<file path="config.mk">
export PLATFORM = asap7
export DESIGN_NAME = hazard_fwd_ctrl
export DESIGN_NICKNAME = d
export VERILOG_FILES = /design/src/rtl/hazard_fwd_ctrl.sv
export SDC_FILE = /design/constraint.sdc
export NUM_CORES = 1
export LEC_CHECK = 0
export BUFFER_PORTS_ARGS = -buffer_cell BUFx2_ASAP7_75t_R
export CORE_UTILIZATION = 35
export CORNER = BC
export DETAILED_ROUTE_END_ITERATION = 16
export PLACE_DENSITY_LB_ADDON = 0.1
export RECOVER_POWER = 25
export SLEW_MARGIN = 20
export SYNTH_ARGS = -nofsm -noshare
export SYNTH_HDL_FRONTEND = slang
export SYNTH_SLANG_ARGS = --single-unit
</file>
<file path="constraint.sdc">
# times in ps, capacitances in fF
create_clock -name clk -period 555 [get_ports clk]
set_input_delay 83.25 -clock clk [delete_from_list [all_inputs] [get_ports clk]]
set_output_delay 83.25 -clock clk [all_outputs]
set_load 1 [all_outputs]
</file>
<file path="src/rtl/hazard_fwd_ctrl.sv">
// Hazard detection and forwarding control for a 5-stage pipeline.
// Tracks EX/MEM/WR register usage, drives bypass selects, stalls and flushes.
module hazard_fwd_ctrl #(
  parameter int FLUSH_CYC = 1,
  parameter int REGW      = 5
) (
  input  logic            clk,
  input  logic            rst,
  input  logic            Hold,
  input  logic            Valid_Id,
  input  logic [REGW-1:0] Rs_Id,
  input  logic [REGW-1:0] Rt_Id,
  input  logic            UseRs_Id,
  input  logic            UseRt_Id,
  input  logic [REGW-1:0] Dst_Id,
  input  logic            RegWr_Id,
  input  logic            MemToReg_Id,
  input  logic            BrTaken_Ex,
  output logic            Stall_PC_IFID,
  output logic            Bubble_IDEX,
  output logic            Flush_IFID,
  output logic [1:0]      ALUSrcA_ByPassing,
  output logic [1:0]      ALUSrcB_ByPassing,
  output logic            Busy
);

  typedef enum logic {RUN, FLUSH} state_t;

  localparam logic [1:0] CNT_INIT =
    (FLUSH_CYC > 0) ? 2'(FLUSH_CYC - 1) : 2'd0;

  state_t          state;
  logic [1:0]      cnt;

  logic [REGW-1:0] ex_rs, ex_rt, ex_dst;
  logic            ex_regwr, ex_load;
  logic [REGW-1:0] mem_dst;
  logic            mem_regwr, mem_load;
  logic [REGW-1:0] wr_dst;
  logic            wr_regwr;

  logic            hit_rs, hit_rt;
  logic            load_use, flushing;
  logic            unused_mem_load;

  assign unused_mem_load = mem_load;

  // MEM result wins over the older WR result
  function automatic logic [1:0] fwd_sel(input logic [REGW-1:0] src);
    if (mem_regwr && mem_dst != '0 && mem_dst == src)
      return 2'b01;
    else if (wr_regwr && wr_dst != '0 && wr_dst == src)
      return 2'b10;
    else
      return 2'b00;
  endfunction

  always_comb begin
    hit_rs   = UseRs_Id && (Rs_Id == ex_dst);
    hit_rt   = UseRt_Id && (Rt_Id == ex_dst);
    load_use = Valid_Id && ex_load && ex_regwr &&
               (ex_dst != '0) && (hit_rs || hit_rt);
    flushing = (state == FLUSH) || BrTaken_Ex;

    Stall_PC_IFID = Hold || (!flushing && load_use);
    Bubble_IDEX   = !Hold && (flushing || load_use);
    Flush_IFID    = flushing;
    Busy          = (state == FLUSH);

    ALUSrcA_ByPassing = fwd_sel(ex_rs);
    ALUSrcB_ByPassing = fwd_sel(ex_rt);
  end

  always_ff @(posedge clk) begin
    if (rst) begin
      ex_rs     <= '0;
      ex_rt     <= '0;
      ex_dst    <= '0;
      ex_regwr  <= 1'b0;
      ex_load   <= 1'b0;
      mem_dst   <= '0;
      mem_regwr <= 1'b0;
      mem_load  <= 1'b0;
      wr_dst    <= '0;
      wr_regwr  <= 1'b0;
      state     <= RUN;
      cnt       <= '0;
    end else if (!Hold) begin
      wr_dst    <= mem_dst;
      wr_regwr  <= mem_regwr;
      mem_dst   <= ex_dst;
      mem_regwr <= ex_regwr;
      mem_load  <= ex_load;
      if (Bubble_IDEX || !Valid_Id) begin
        ex_rs    <= '0;
        ex_rt    <= '0;
        ex_dst   <= '0;
        ex_regwr <= 1'b0;
        ex_load  <= 1'b0;
      end else begin
        ex_rs    <= Rs_Id;
        ex_rt    <= Rt_Id;
        ex_dst   <= Dst_Id;
        ex_regwr <= RegWr_Id;
        ex_load  <= MemToReg_Id;
      end
      unique case (state)
        RUN: begin
          if (BrTaken_Ex && FLUSH_CYC > 0) begin
            state <= FLUSH;
            cnt   <= CNT_INIT;
          end
        end
        FLUSH: begin
          if (cnt == '0) state <= RUN;
          else           cnt   <= cnt - 2'd1;
        end
        default: state <= RUN;
      endcase
    end
  end

endmodule

</file>
Word-level counts from Yosys, hierarchy flattened:

Index checks and enable logic that the tools add are counted.

* add/sub/neg operators: 1
* equal/unequal tests: 8
* muxes and demuxes: 15
* bitwise logic cells: 2
* reductions and logical operators: 27

Operators with widths (number)
* equality test 5 bit: 6
* 2-to-1 mux 5 bit: 3
* nonzero test 5 bit: 3
* logical AND 1 bit: 14
* 2-to-1 mux 2 bit: 6
* logical OR 1 bit: 5
* 2-to-1 mux 1 bit: 4
* != test 2 bit, second input constant: 2
* one-hot mux 2 bit (2 select lines): 1
* logical NOT 1 bit: 3
* AND reduction 3 bit: 1
* logical NOT 2 bit: 1
* inverter 1 bit: 2
* one-hot mux 1 bit (2 select lines): 1
* subtractor 2 x 1 -> 2 bit, second input constant: 1

* register bits: 32
* bits of input ports: 24
* output and inout port bits: 8

Longest topological paths before layout:

Gate-level depths: netlist of the first run.

* word-level depth: 8
* depth in mapped cells: 6
* mapped depth without buffers: 5

Worst setup path after synthesis of the first run:

OpenSTA, ideal clock, no wires.

* path kind: input -> output
* start: input Rs_Id[1]
* end: output Stall_PC_IFID
* data arrival time: 182.3 ps
* data required time: 471.8 ps
* setup slack: 289.5 ps
* cell stages on the path: 5
* buffers on the path: 0
* path through: XNOR2x2 -> OR4x1 -> OA22x2 -> OR2x4 -> OAI21x1

* longest elaborated chain between the ends: 6

RTL lines
* from (decl): line 11 `input logic [REGW-1:0] Rs_Id,`
* equality test 5 bit: line 59 `hit_rs = UseRs_Id && (Rs_Id == ex_dst);`
* logical AND 1 bit: line 59
* logical OR 1 bit: line 62 `(ex_dst != '0) && (hit_rs || hit_rt);`
* logical AND 1 bit: line 62
* logical AND 1 bit: line 65 `Stall_PC_IFID = Hold || (!flushing && load_use);`
* logical OR 1 bit: line 65
* to (decl): line 19 `output logic Stall_PC_IFID,`

Every way passes these cells.

Worst setup path after layout of the first run:

* start: input Rs_Id[1]
* end: output Bubble_IDEX

* longest elaborated chain between the ends: 6

RTL lines
* equality test 5 bit: line 59
* logical AND 1 bit: line 59
* logical OR 1 bit: line 62
* logical AND 1 bit: line 62
* logical OR 1 bit: line 66 `Bubble_IDEX = !Hold && (flushing || load_use);`
* logical AND 1 bit: line 66
* to (decl): line 20 `output logic Bubble_IDEX,`

Every way passes these cells.

==> run summary, run 1 <==
Worst Path Max Fanout = 2
ratio of cells with drive above 1 in the final layout = 43.48%
Post-DRT Antenna Nets = 0
Worst Max-Slew Pin Slew = 140.3 ps
core area = 66.92 um^2
synthesized area per cell = 0.1371 um^2
CTS resizes = 0
worst-path cell chain = BUFx2, XNOR2x2, OR4x1, OA22x2, OR2x4, AOI21x1, BUFx2
top cell type's share of synthesized area = 38.46%
CP dominant cell by count = BUFx2
final setup fails = 0
MaxCap Viol Count = 0
worst skew pair latency = 37 ps
worst reg2reg path depth = 5
Layout Utilization = 42.64%
CP max-delay cell = OR4x1
arrival time at the worst endpoint = 217 ps
DR pass1 iterations = 2
CP delay by family, top = simple AND/OR/NAND/NOR gates
Hold EP = ex_load
Mapped Nets = 201
YS warnings = 1
post-DP HPWL = 356.6 um
Crit path buffers/inverters = 2
Die Height = 10.33 um
worst reg2reg startpoint = ex_dst[4]
R2R Path End = ex_rs[2]
Initial Util = 36.25%
top post-synthesis cells by area = DFFHQNx1 38%, XNOR2x2 12%, AO32x1 8.2%, XOR2x2 7.3%, OA211x2 6.7%
CTS tree = done
vias in the first global route = 1589
CP Depth = 7
Overall Global Routing Usage = 5.470%
area leader, netlist = DFFHQNx1
Synth Cell Area = 24.26 um^2
row count = 30
Reg clk slew, reported paths = 23 ps
gpl congestion = 0.5349
worst min path class = register to register
Crit path required time = 472 ps
RSZ-0062 raised after global routing = false
Max stage delay on crit path = 26 ps
Post-CTS Repair Setup Buffers = 0
CTS Buf Count = 5
number of I/O pins = 32
hold_buf cts = 0
clock tree root buffer cell = BUFx2
Final Critical Period = 300.0 ps
DR vias = 1704
status = completed
crit share post-route = 54.05%
Final Hold Fails = 0
R2R setup slack = 355 ps
PortBufs = 31
DRT Wirelength = 467 um
post-DR wirelength/cell = 1.749 um
largest net degree at the start of global routing = 47
drt initial violations = 57
Slew HR = 56.15%
first-pass GRT wire length = 753 um
Total Die Area = 106.6 um^2
post-DR vias/cell = 6.382
commonest non-fill, non-tap cell in the layout = BUFx2
fmax = 3334 MHz
clk_skew = 3.182 ps
Clock Path Buffers = 2
Netlist cell types = 23
Overflow after GRT = 0
hold path start = ex_load
clk sinks = 32
number of remaining DRC errors = 0
critical path class = primary input to primary output
Worst Setup Start Kind = primary input
Worst setup EP type = primary output
final setup TNS = 0 ps
leakage = 17.93 nW
worst hold path cell count = 2
Post-Synthesis Cells = 177
Slew Viols, Final = 0
Worst IR Drop VDD = 1.147 mV
most frequent cells in the layout = 37 x BUFx2, 32 x DFFHQNx1, 31 x INVx1
final layout net count = 230
P per Cell Area = 6993 nW/um^2
Area Overhead vs Synth = 17.61%
register bit total from synthesis = 32
die width = 10.33 um
antenna cells = 0
post-synthesis sequential area ratio = 38.46%
H-Tree Depth = 2
## power by group
part,leakage (nW),switching (mW),total [mW],internal (mW)
Sequential,5.23,0.00442,0.0944,0.0900
Combinational,11.9,0.0123,0.0321,0.0198
Clock,0.805,0.0305,0.0730,0.0425
Total,17.9,0.0472,0.200,0.152
## how the worst max path moves through the flow
| stage | from | endpoint |
|---|---|---|
| 2_1_floorplan | Rs_Id[1] | Stall_PC_IFID |
| 3_3_place_gp | Rs_Id[1] | Bubble_IDEX |
| 3_5_place_dp | Rs_Id[1] | Bubble_IDEX |
| 4_1_cts | ex_dst[4] | Bubble_IDEX |
| 5_1_grt | ex_dst[4] | Bubble_IDEX |
| 6_report | Rs_Id[1] | Bubble_IDEX |
## state kept, by name, summed over array words and instances, names as in the netlist
name / count
wr_dst: 5
ex_load: 1
ex_regwr: 1
mem_regwr: 1
wr_regwr: 1
mem_dst: 5
ex_rt: 5
ex_dst: 5
Busy: 1
ex_rs: 5
cnt: 2
## worst min-delay path, cell delays in order, from the launching register on
cell,delay (ps)
DFFHQNx1,39
INVx1,6
AO32x1,17
## layout make-up
| cell class | instances | area [um^2] |
|---|---|---|
| fillers | 347 | 38.39 |
| multi-input cells | 105 | 12.85 |
| flip-flops and latches | 32 | 9.331 |
| repair buffers | 31 | 2.260 |
| well taps | 60 | 1.750 |
| inverters | 31 | 1.356 |
| clock buffers | 8 | 0.9914 |
## cells by family after synthesis
group | Yosys count | synth area share (%)
AND/OR/NAND/NOR | 34 | 13.82
flip-flops | 32 | 38.46
buffers and inverters | 40 | 8.594
AO/OA/AOI/OAI | 42 | 19.95
XOR/XNOR | 29 | 19.17
## synth_stat cells
cell / number
AND5x1: 1
OAI21x1: 2
OAI22x1: 1
AO21x1: 2
NAND2x1: 14
DFFHQNx1: 32
XOR2x2: 11
INVx1: 31
AND4x1: 4
AND3x1: 4
AND2x2: 2
XNOR2x2: 18
NOR3x1: 2
BUFx6f: 1
OR2x4: 1
OA22x2: 1
OA21x2: 4
AOI21x1: 1
OR5x1: 2
OR4x1: 4
OA211x2: 14
AO32x1: 17
BUFx2: 8
## routing by layer
metal	share of wire, %	global-route usage, %	wire length (um)	vias to the layer above
M1	-	-	-	671
M2	40	12.34	189	926
M3	46	10.07	216	83
M4	8.4	2.320	39	24
M5	4.3	1.986	20	0
M6	0	0	0	0
M7	0	0	0	-
## per-stage QoR
stage / instances / worst slack [ps] / hold WS [ps] / power, mW / area, um^2
after detailed placement: 259 / 255.2 / 47.84 / 0.1301 / 27.54
after global placement: 259 / 255.1 / 47.36 / 0.1298 / 27.54
final: 267 / 255.0 / 48.51 / 0.1995 / 28.53
after CTS: 267 / 253.4 / 48.85 / 0.2008 / 28.53
after floorplan: 177 / 289.5 / 46.12 / 0.1230 / 24.26
after global routing: 267 / 247.4 / 50.14 / 0.2047 / 28.53
Note: power is estimated with default switching activity, not from simulation.
==> run 2, diff against run 1 <==
==> constraint.sdc (replaced) <==
# times in ps, capacitances in fF
create_clock -name clk -period 285 [get_ports clk]
set_input_delay 42.75 -clock clk [delete_from_list [all_inputs] [get_ports clk]]
set_output_delay 42.75 -clock clk [all_outputs]
set_load 1 [all_outputs]
==> run 2 against run 1 <==
Worst hold slack lost 34 ps. First-iteration DRC count down 18%. Critical path depth is 1 lower. Clock power is 56% higher.
==> run summary, run 2 (synthesis gave the netlist of run 1 again) <==
row count = 30 (unchanged)
ratio of cells with drive above 1 in the final layout = 44.02% (+0.54 points)
Sequential Power Share = 50.9% (+3.6 points)
Worst Max-Slew Pin Slew = 132.4 ps (-7.879 ps)
post-DP HPWL = 369.6 um (+3.6%)
post-DR vias/cell = 6.219 (-2.5%)
DRT Wirelength = 487 um (+4.3%)
commonest non-fill, non-tap cell in the layout = BUFx2
crit share post-route = 90.86%
Worst setup EP type = primary output
fmax = 3862 MHz
Die Height = 10.33 um (unchanged)
hold slack final = 14.56 ps (-33.95 ps)
Slew Viols, Final = 0 (unchanged)
hold_buf cts = 0 (unchanged)
drt initial violations = 47 (-18%)
Overall Global Routing Usage = 5.796% (+0.33 points)
Area Overhead vs Synth = 17.25%
worst skew pair latency = 38 ps (about the same)
die width = 10.33 um (unchanged)
number of I/O pins = 32 (unchanged)
clk_skew = 2.958 ps (-0.2244 ps)
DR pass1 iterations = 2 (unchanged)
MaxCap Viol Count = 0 (unchanged)
Multi-input gate area = 12.85 um^2 (unchanged)
clock tree root buffer cell = BUFx2
P per Cell Area = 12690 nW/um^2 (+81%)
Post-DRT Antenna Nets = 0 (unchanged)
worst reg2reg path depth = 5 (unchanged)
Total Die Area = 106.6 um^2 (unchanged)
DR vias = 1673 (-1.8%)
Comb power frac = 17.6% (+1.5 points)
final setup fails = 0 (unchanged)
clk sinks = 32 (unchanged)
PortBufs = 31 (unchanged)
RSZ-0062 raised after global routing = false
number of remaining DRC errors = 0 (unchanged)
status = completed
Psw = 0.09334 mW (+98%)
Sw Ratio = 25.86% (+2.2 points)
gpl congestion = 0.5340 (-0.17%)
Worst Setup Start Kind = register
antenna cells = 0 (unchanged)
CP max-delay cell = DFFHQNx1
worst-path cell chain = XNOR2x2, OR4x1, OA22x2, OR2x4, AOI21x1, BUFx2
worst min path class = primary input to register
first-pass GRT wire length = 784 um (+4.1%)
Slew HR = 58.61% (+2.5 points)
Crit path required time = 242 ps (-230 ps)
final setup TNS = 0 ps (unchanged)
leakage = 17.77 nW (-0.88%)
Max stage delay on crit path = 51 ps (+26 ps)
Reg clk slew, reported paths = 23 ps (about the same)
post-DR wirelength/cell = 1.810 um (+3.5%)
Overflow after GRT = 0 (unchanged)
core area = 66.92 um^2 (unchanged)
final layout net count = 232 (+0.87%)
worst hold path cell count = 2 (unchanged)
Worst Path Max Fanout = 4 (+2)
Final Critical Period = 259.0 ps
Seq. cell area = 9.331 um^2 (unchanged)
arrival time at the worst endpoint = 216 ps (about the same)
Clock Path Buffers = 2 (unchanged)
CTS tree = done
Initial Util = 36.25% (unchanged)
Fillers = 360 (+3.7%)
critical path class = register to primary output
H-Tree Depth = 2 (unchanged)
CTS resizes = 0 (unchanged)
internal power = 0.2676 mW (+76%)
most frequent cells in the layout = 38 x BUFx2, 32 x DFFHQNx1, 31 x INVx1
Worst IR Drop VDD = 2.446 mV (+110%)
largest net degree at the start of global routing = 46 (-2.1%)
CTS Buf Count = 5 (unchanged)
Final Hold Fails = 0 (unchanged)
Post-CTS Repair Setup Buffers = 0 (unchanged)
clock share of power = 31.5% (-5.1 points)
vias in the first global route = 1692 (+6.5%)
==> run 2: cell types whose count changed in the layout (fill, tap and decap cells not counted) <==
cell,delta
BUFx24,-1
BUFx12,+1
BUFx3,+1
INVx3,+1
BUFx2,+1
BUFx4f,-1
==> run 2: final timing paths <==
| kind | startpoint | endpoint | slack [ps] |
|---|---|---|---|
| min | MemToReg_Id | ex_load | 15 |
| min reg2reg | ex_load | ex_load | 48 |
| max reg2reg | ex_dst[4] | ex_rt[1] | 85 |
| max | ex_dst[4] | Bubble_IDEX | 26 |
==> run 2: routing by layer <==
metal,GRT usage [%],routed length (um),vias up
M1,-,-,675
M2,12.14,201,901
M3,10.90,225,72
M4,2.507,33,25
M5,2.843,26,0
M6,0,0,0
M7,0,0,-
==> run 2: layout make-up <==
type                    instances  area share, %
multi-input cells             105          45.16
inverters                      31          4.767
repair buffers                 33          8.508
clock buffers                   7          2.358
clock inverters                 1         0.2563
well taps                      60          6.151
flip-flops and latches         32          32.80
==> run 2: stage by stage <==
stage	util [%]	total power [mW]	worst slack, ps	cells	area (um^2)
2_1_floorplan	-	0.2395	93.87	177	24.26
3_3_place_gp	41.42	0.2531	66.78	261	27.72
3_5_place_dp	41.42	0.2538	66.47	261	27.72
4_1_cts	42.53	0.3628	24.09	269	28.46
5_1_grt	42.51	0.3715	17.09	269	28.45
6_report	42.51	0.3610	26.05	269	28.45
==> run 2: power groups by stage <==
stage                     registers, mW  logic [mW]  clock network, mW
final                             0.184      0.0634              0.114
after global routing              0.184      0.0660              0.121
after CTS                         0.184      0.0633              0.116
after detailed placement          0.191      0.0631                  0
after global placement            0.191      0.0624                  0
after floorplan                   0.189      0.0504                  0
==> run 2: critical path, delay by kind of cell (launching register included) <==
family	cells	cell delay, ps
AND/OR/NAND/NOR	2	50
AO/OA/AOI/OAI	2	29
buffers and inverters	1	18
flip-flops	1	51
XOR/XNOR	1	30
==> run 3, diff against run 2 <==
==> constraint.sdc (replaced) <==
# times in ps, capacitances in fF
create_clock -name clk -period 300 [get_ports clk]
set_input_delay 45 -clock clk [delete_from_list [all_inputs] [get_ports clk]]
set_output_delay 45 -clock clk [all_outputs]
set_load 1 [all_outputs]
==> run 3 against run 2 <==
Sequential power down 5%. Critical path type unchanged. Critical endpoint unchanged. Clock-buffer cell count unchanged. Sequential cell count unchanged. Highest routed layer unchanged.
==> run summary, run 3 (synthesis gave the netlist of run 1 again) <==
status = completed
most frequent cells in the layout = 37 x BUFx2, 32 x DFFHQNx1, 31 x INVx1
Worst Path Max Fanout = 4 (unchanged)
final layout net count = 232 (unchanged)
post-DR vias/cell = 6.272 (+0.85%)
Seq. cell area = 9.331 um^2 (unchanged)
PortBufs = 31 (unchanged)
Sw Ratio = 25.68% (-0.18 points)
Area Overhead vs Synth = 16.65%
cell area after layout = 28.30 um^2 (-0.51%)
Reg clk slew, reported paths = 21 ps (-2 ps)
Worst setup EP type = primary output
critical path class = register to primary output
row count = 30 (unchanged)
Crit path required time = 255 ps (+13 ps)
CTS Buf Count = 5 (unchanged)
Psw = 0.08357 mW (-10%)
drt initial violations = 48 (+2.1%)
Worst IR Drop VDD = 2.188 mV (-11%)
WL M3 = 214 um (-4.9%)
DR vias = 1681 (+0.48%)
internal power = 0.2419 mW (-9.6%)
RSZ-0062 raised after global routing = false
Post-DRT Antenna Nets = 0 (unchanged)
Die Height = 10.33 um (unchanged)
antenna cells = 0 (unchanged)
clk sinks = 32 (unchanged)
clock tree root buffer cell = BUFx2
final setup fails = 0 (unchanged)
first-pass GRT wire length = 760 um (-3.1%)
Multi-input gate area = 12.85 um^2 (unchanged)
DRT Wirelength = 464 um (-4.7%)
Sequential Power Share = 53.7% (+2.8 points)
Comb power frac = 18.4% (+0.8 points)
Slew Viols, Final = 0 (unchanged)
Inst Count DP = 261 (unchanged)
clock share of power = 28.0% (-3.5 points)
P per Cell Area = 11500 nW/um^2 (-9.4%)
Layout Utilization = 42.29% (-0.22 points)
Max stage delay on crit path = 51 ps (about the same)
Final Critical Period = 260.0 ps
CP max-delay cell = DFFHQNx1
vias in the first global route = 1586 (-6.3%)
die width = 10.33 um (unchanged)
DR pass1 iterations = 3 (+1)
CTS resizes = 0 (unchanged)
Worst Setup Start Kind = register
worst reg2reg path depth = 5 (unchanged)
leakage = 17.63 nW (-0.83%)
ratio of cells with drive above 1 in the final layout = 43.75% (-0.27 points)
Initial Util = 36.25% (unchanged)
Overflow after GRT = 0 (unchanged)
R2R Path End = ex_rt[4]
clk_skew = 2.346 ps (-0.6125 ps)
number of I/O pins = 32 (unchanged)
post-DR wirelength/cell = 1.731 um (-4.4%)
Final Hold Fails = 0 (unchanged)
Overall Global Routing Usage = 5.610% (-0.19 points)
Post-CTS Repair Setup Buffers = 0 (unchanged)
Worst Max-Slew Pin Slew = 128.2 ps (-4.241 ps)
Finished Layout Cells = 268 (-0.37%)
number of remaining DRC errors = 0 (unchanged)
arrival time at the worst endpoint = 215 ps (about the same)
largest net degree at the start of global routing = 46 (unchanged)
crit share post-route = 86.68%
final setup TNS = 0 ps (unchanged)
Clock Path Buffers = 2 (unchanged)
post-DP HPWL = 358.7 um (-2.9%)
Crit. Startpoint = ex_dst[4]
overall power = 0.3255 mW (-9.8%)
H-Tree Depth = 2 (unchanged)
Worst Setup EP = Bubble_IDEX
hold_buf cts = 0 (unchanged)
Slew HR = 59.94% (+1.3 points)
CTS tree = done
DP Area = 27.72 um^2 (unchanged)
worst skew pair latency = 37 ps (about the same)
Total Die Area = 106.6 um^2 (unchanged)
M4 wire len = 34 um (+3.0%)
gpl congestion = 0.5344 (about the same)
fmax = 3845 MHz
MaxCap Viol Count = 0 (unchanged)
worst reg2reg startpoint = ex_dst[4]
R2R setup slack = 102 ps (+17 ps)
commonest non-fill, non-tap cell in the layout = BUFx2
worst min path class = primary input to register
Fillers = 350 (-2.8%)
wl on M2 = 190 um (-5.5%)
core area = 66.92 um^2 (unchanged)
worst-path cell chain = XNOR2x2, OR4x1, OA22x2, OR2x4, AOI21x1, BUFx2
run 3: cell types whose count changed in the layout (fill, tap and decap cells not counted):
cell,before,now
BUFx4f,0,2
BUFx12,1,0
BUFx2,38,37
INVx3,1,0
run 3: metrics by stage:
step / hold WS (ps) / setup WS [ps]
2_1_floorplan: 46.12 / 107.2
3_3_place_gp: 47.42 / 77.35
3_5_place_dp: 47.83 / 76.99
4_1_cts: 17.33 / 37.88
5_1_grt: 15.55 / 31.12
6_report: 18.21 / 39.96
run 3: power groups by stage:
stage | clock (mW) | sequential [mW] | combinational (mW)
3_3_place_gp | 0 | 0.181 | 0.0593
4_1_cts | 0.0935 | 0.175 | 0.0599
5_1_grt | 0.0992 | 0.175 | 0.0625
2_1_floorplan | 0 | 0.180 | 0.0478
3_5_place_dp | 0 | 0.181 | 0.0598
6_report | 0.0910 | 0.175 | 0.0598
run 3: how the worst min path moves through the flow:
stage                 from        end  slack [ps]  cells after the start
5_1_grt        MemToReg_Id    ex_load          16                      2
3_3_place_gp       ex_load    ex_load          47                      2
2_1_floorplan      ex_load    ex_load          46                      2
3_5_place_dp       ex_load    ex_load          48                      2
6_report         Dst_Id[3]  ex_dst[3]          18                      2
4_1_cts          Dst_Id[4]  ex_dst[4]          17                      2
run 3: layer usage:
metal | up-vias | share of wire, % | track usage [%]
M1 | 674 | - | -
M2 | 891 | 41 | 12.13
M3 | 91 | 46 | 10.36
M4 | 25 | 7.3 | 2.433
M5 | 0 | 5.4 | 2.570
M6 | 0 | 0 | 0
M7 | - | 0 | 0
run 3: final cells by class:
class	count	share of cell area (%)
multi-input combinational	105	45.39
tap	60	6.182
sequential	32	32.97
timing repair buffer	33	8.552
clock buffer	7	2.112
inverter	31	4.791
run 3: worst max-delay path, delay by kind of cell (launching register included):
kind	cells	cell delay, ps
AND/OR/NAND/NOR	2	49
buffers and inverters	1	18
flip-flops	1	51
XOR/XNOR	1	30
AO/OA/AOI/OAI	2	29
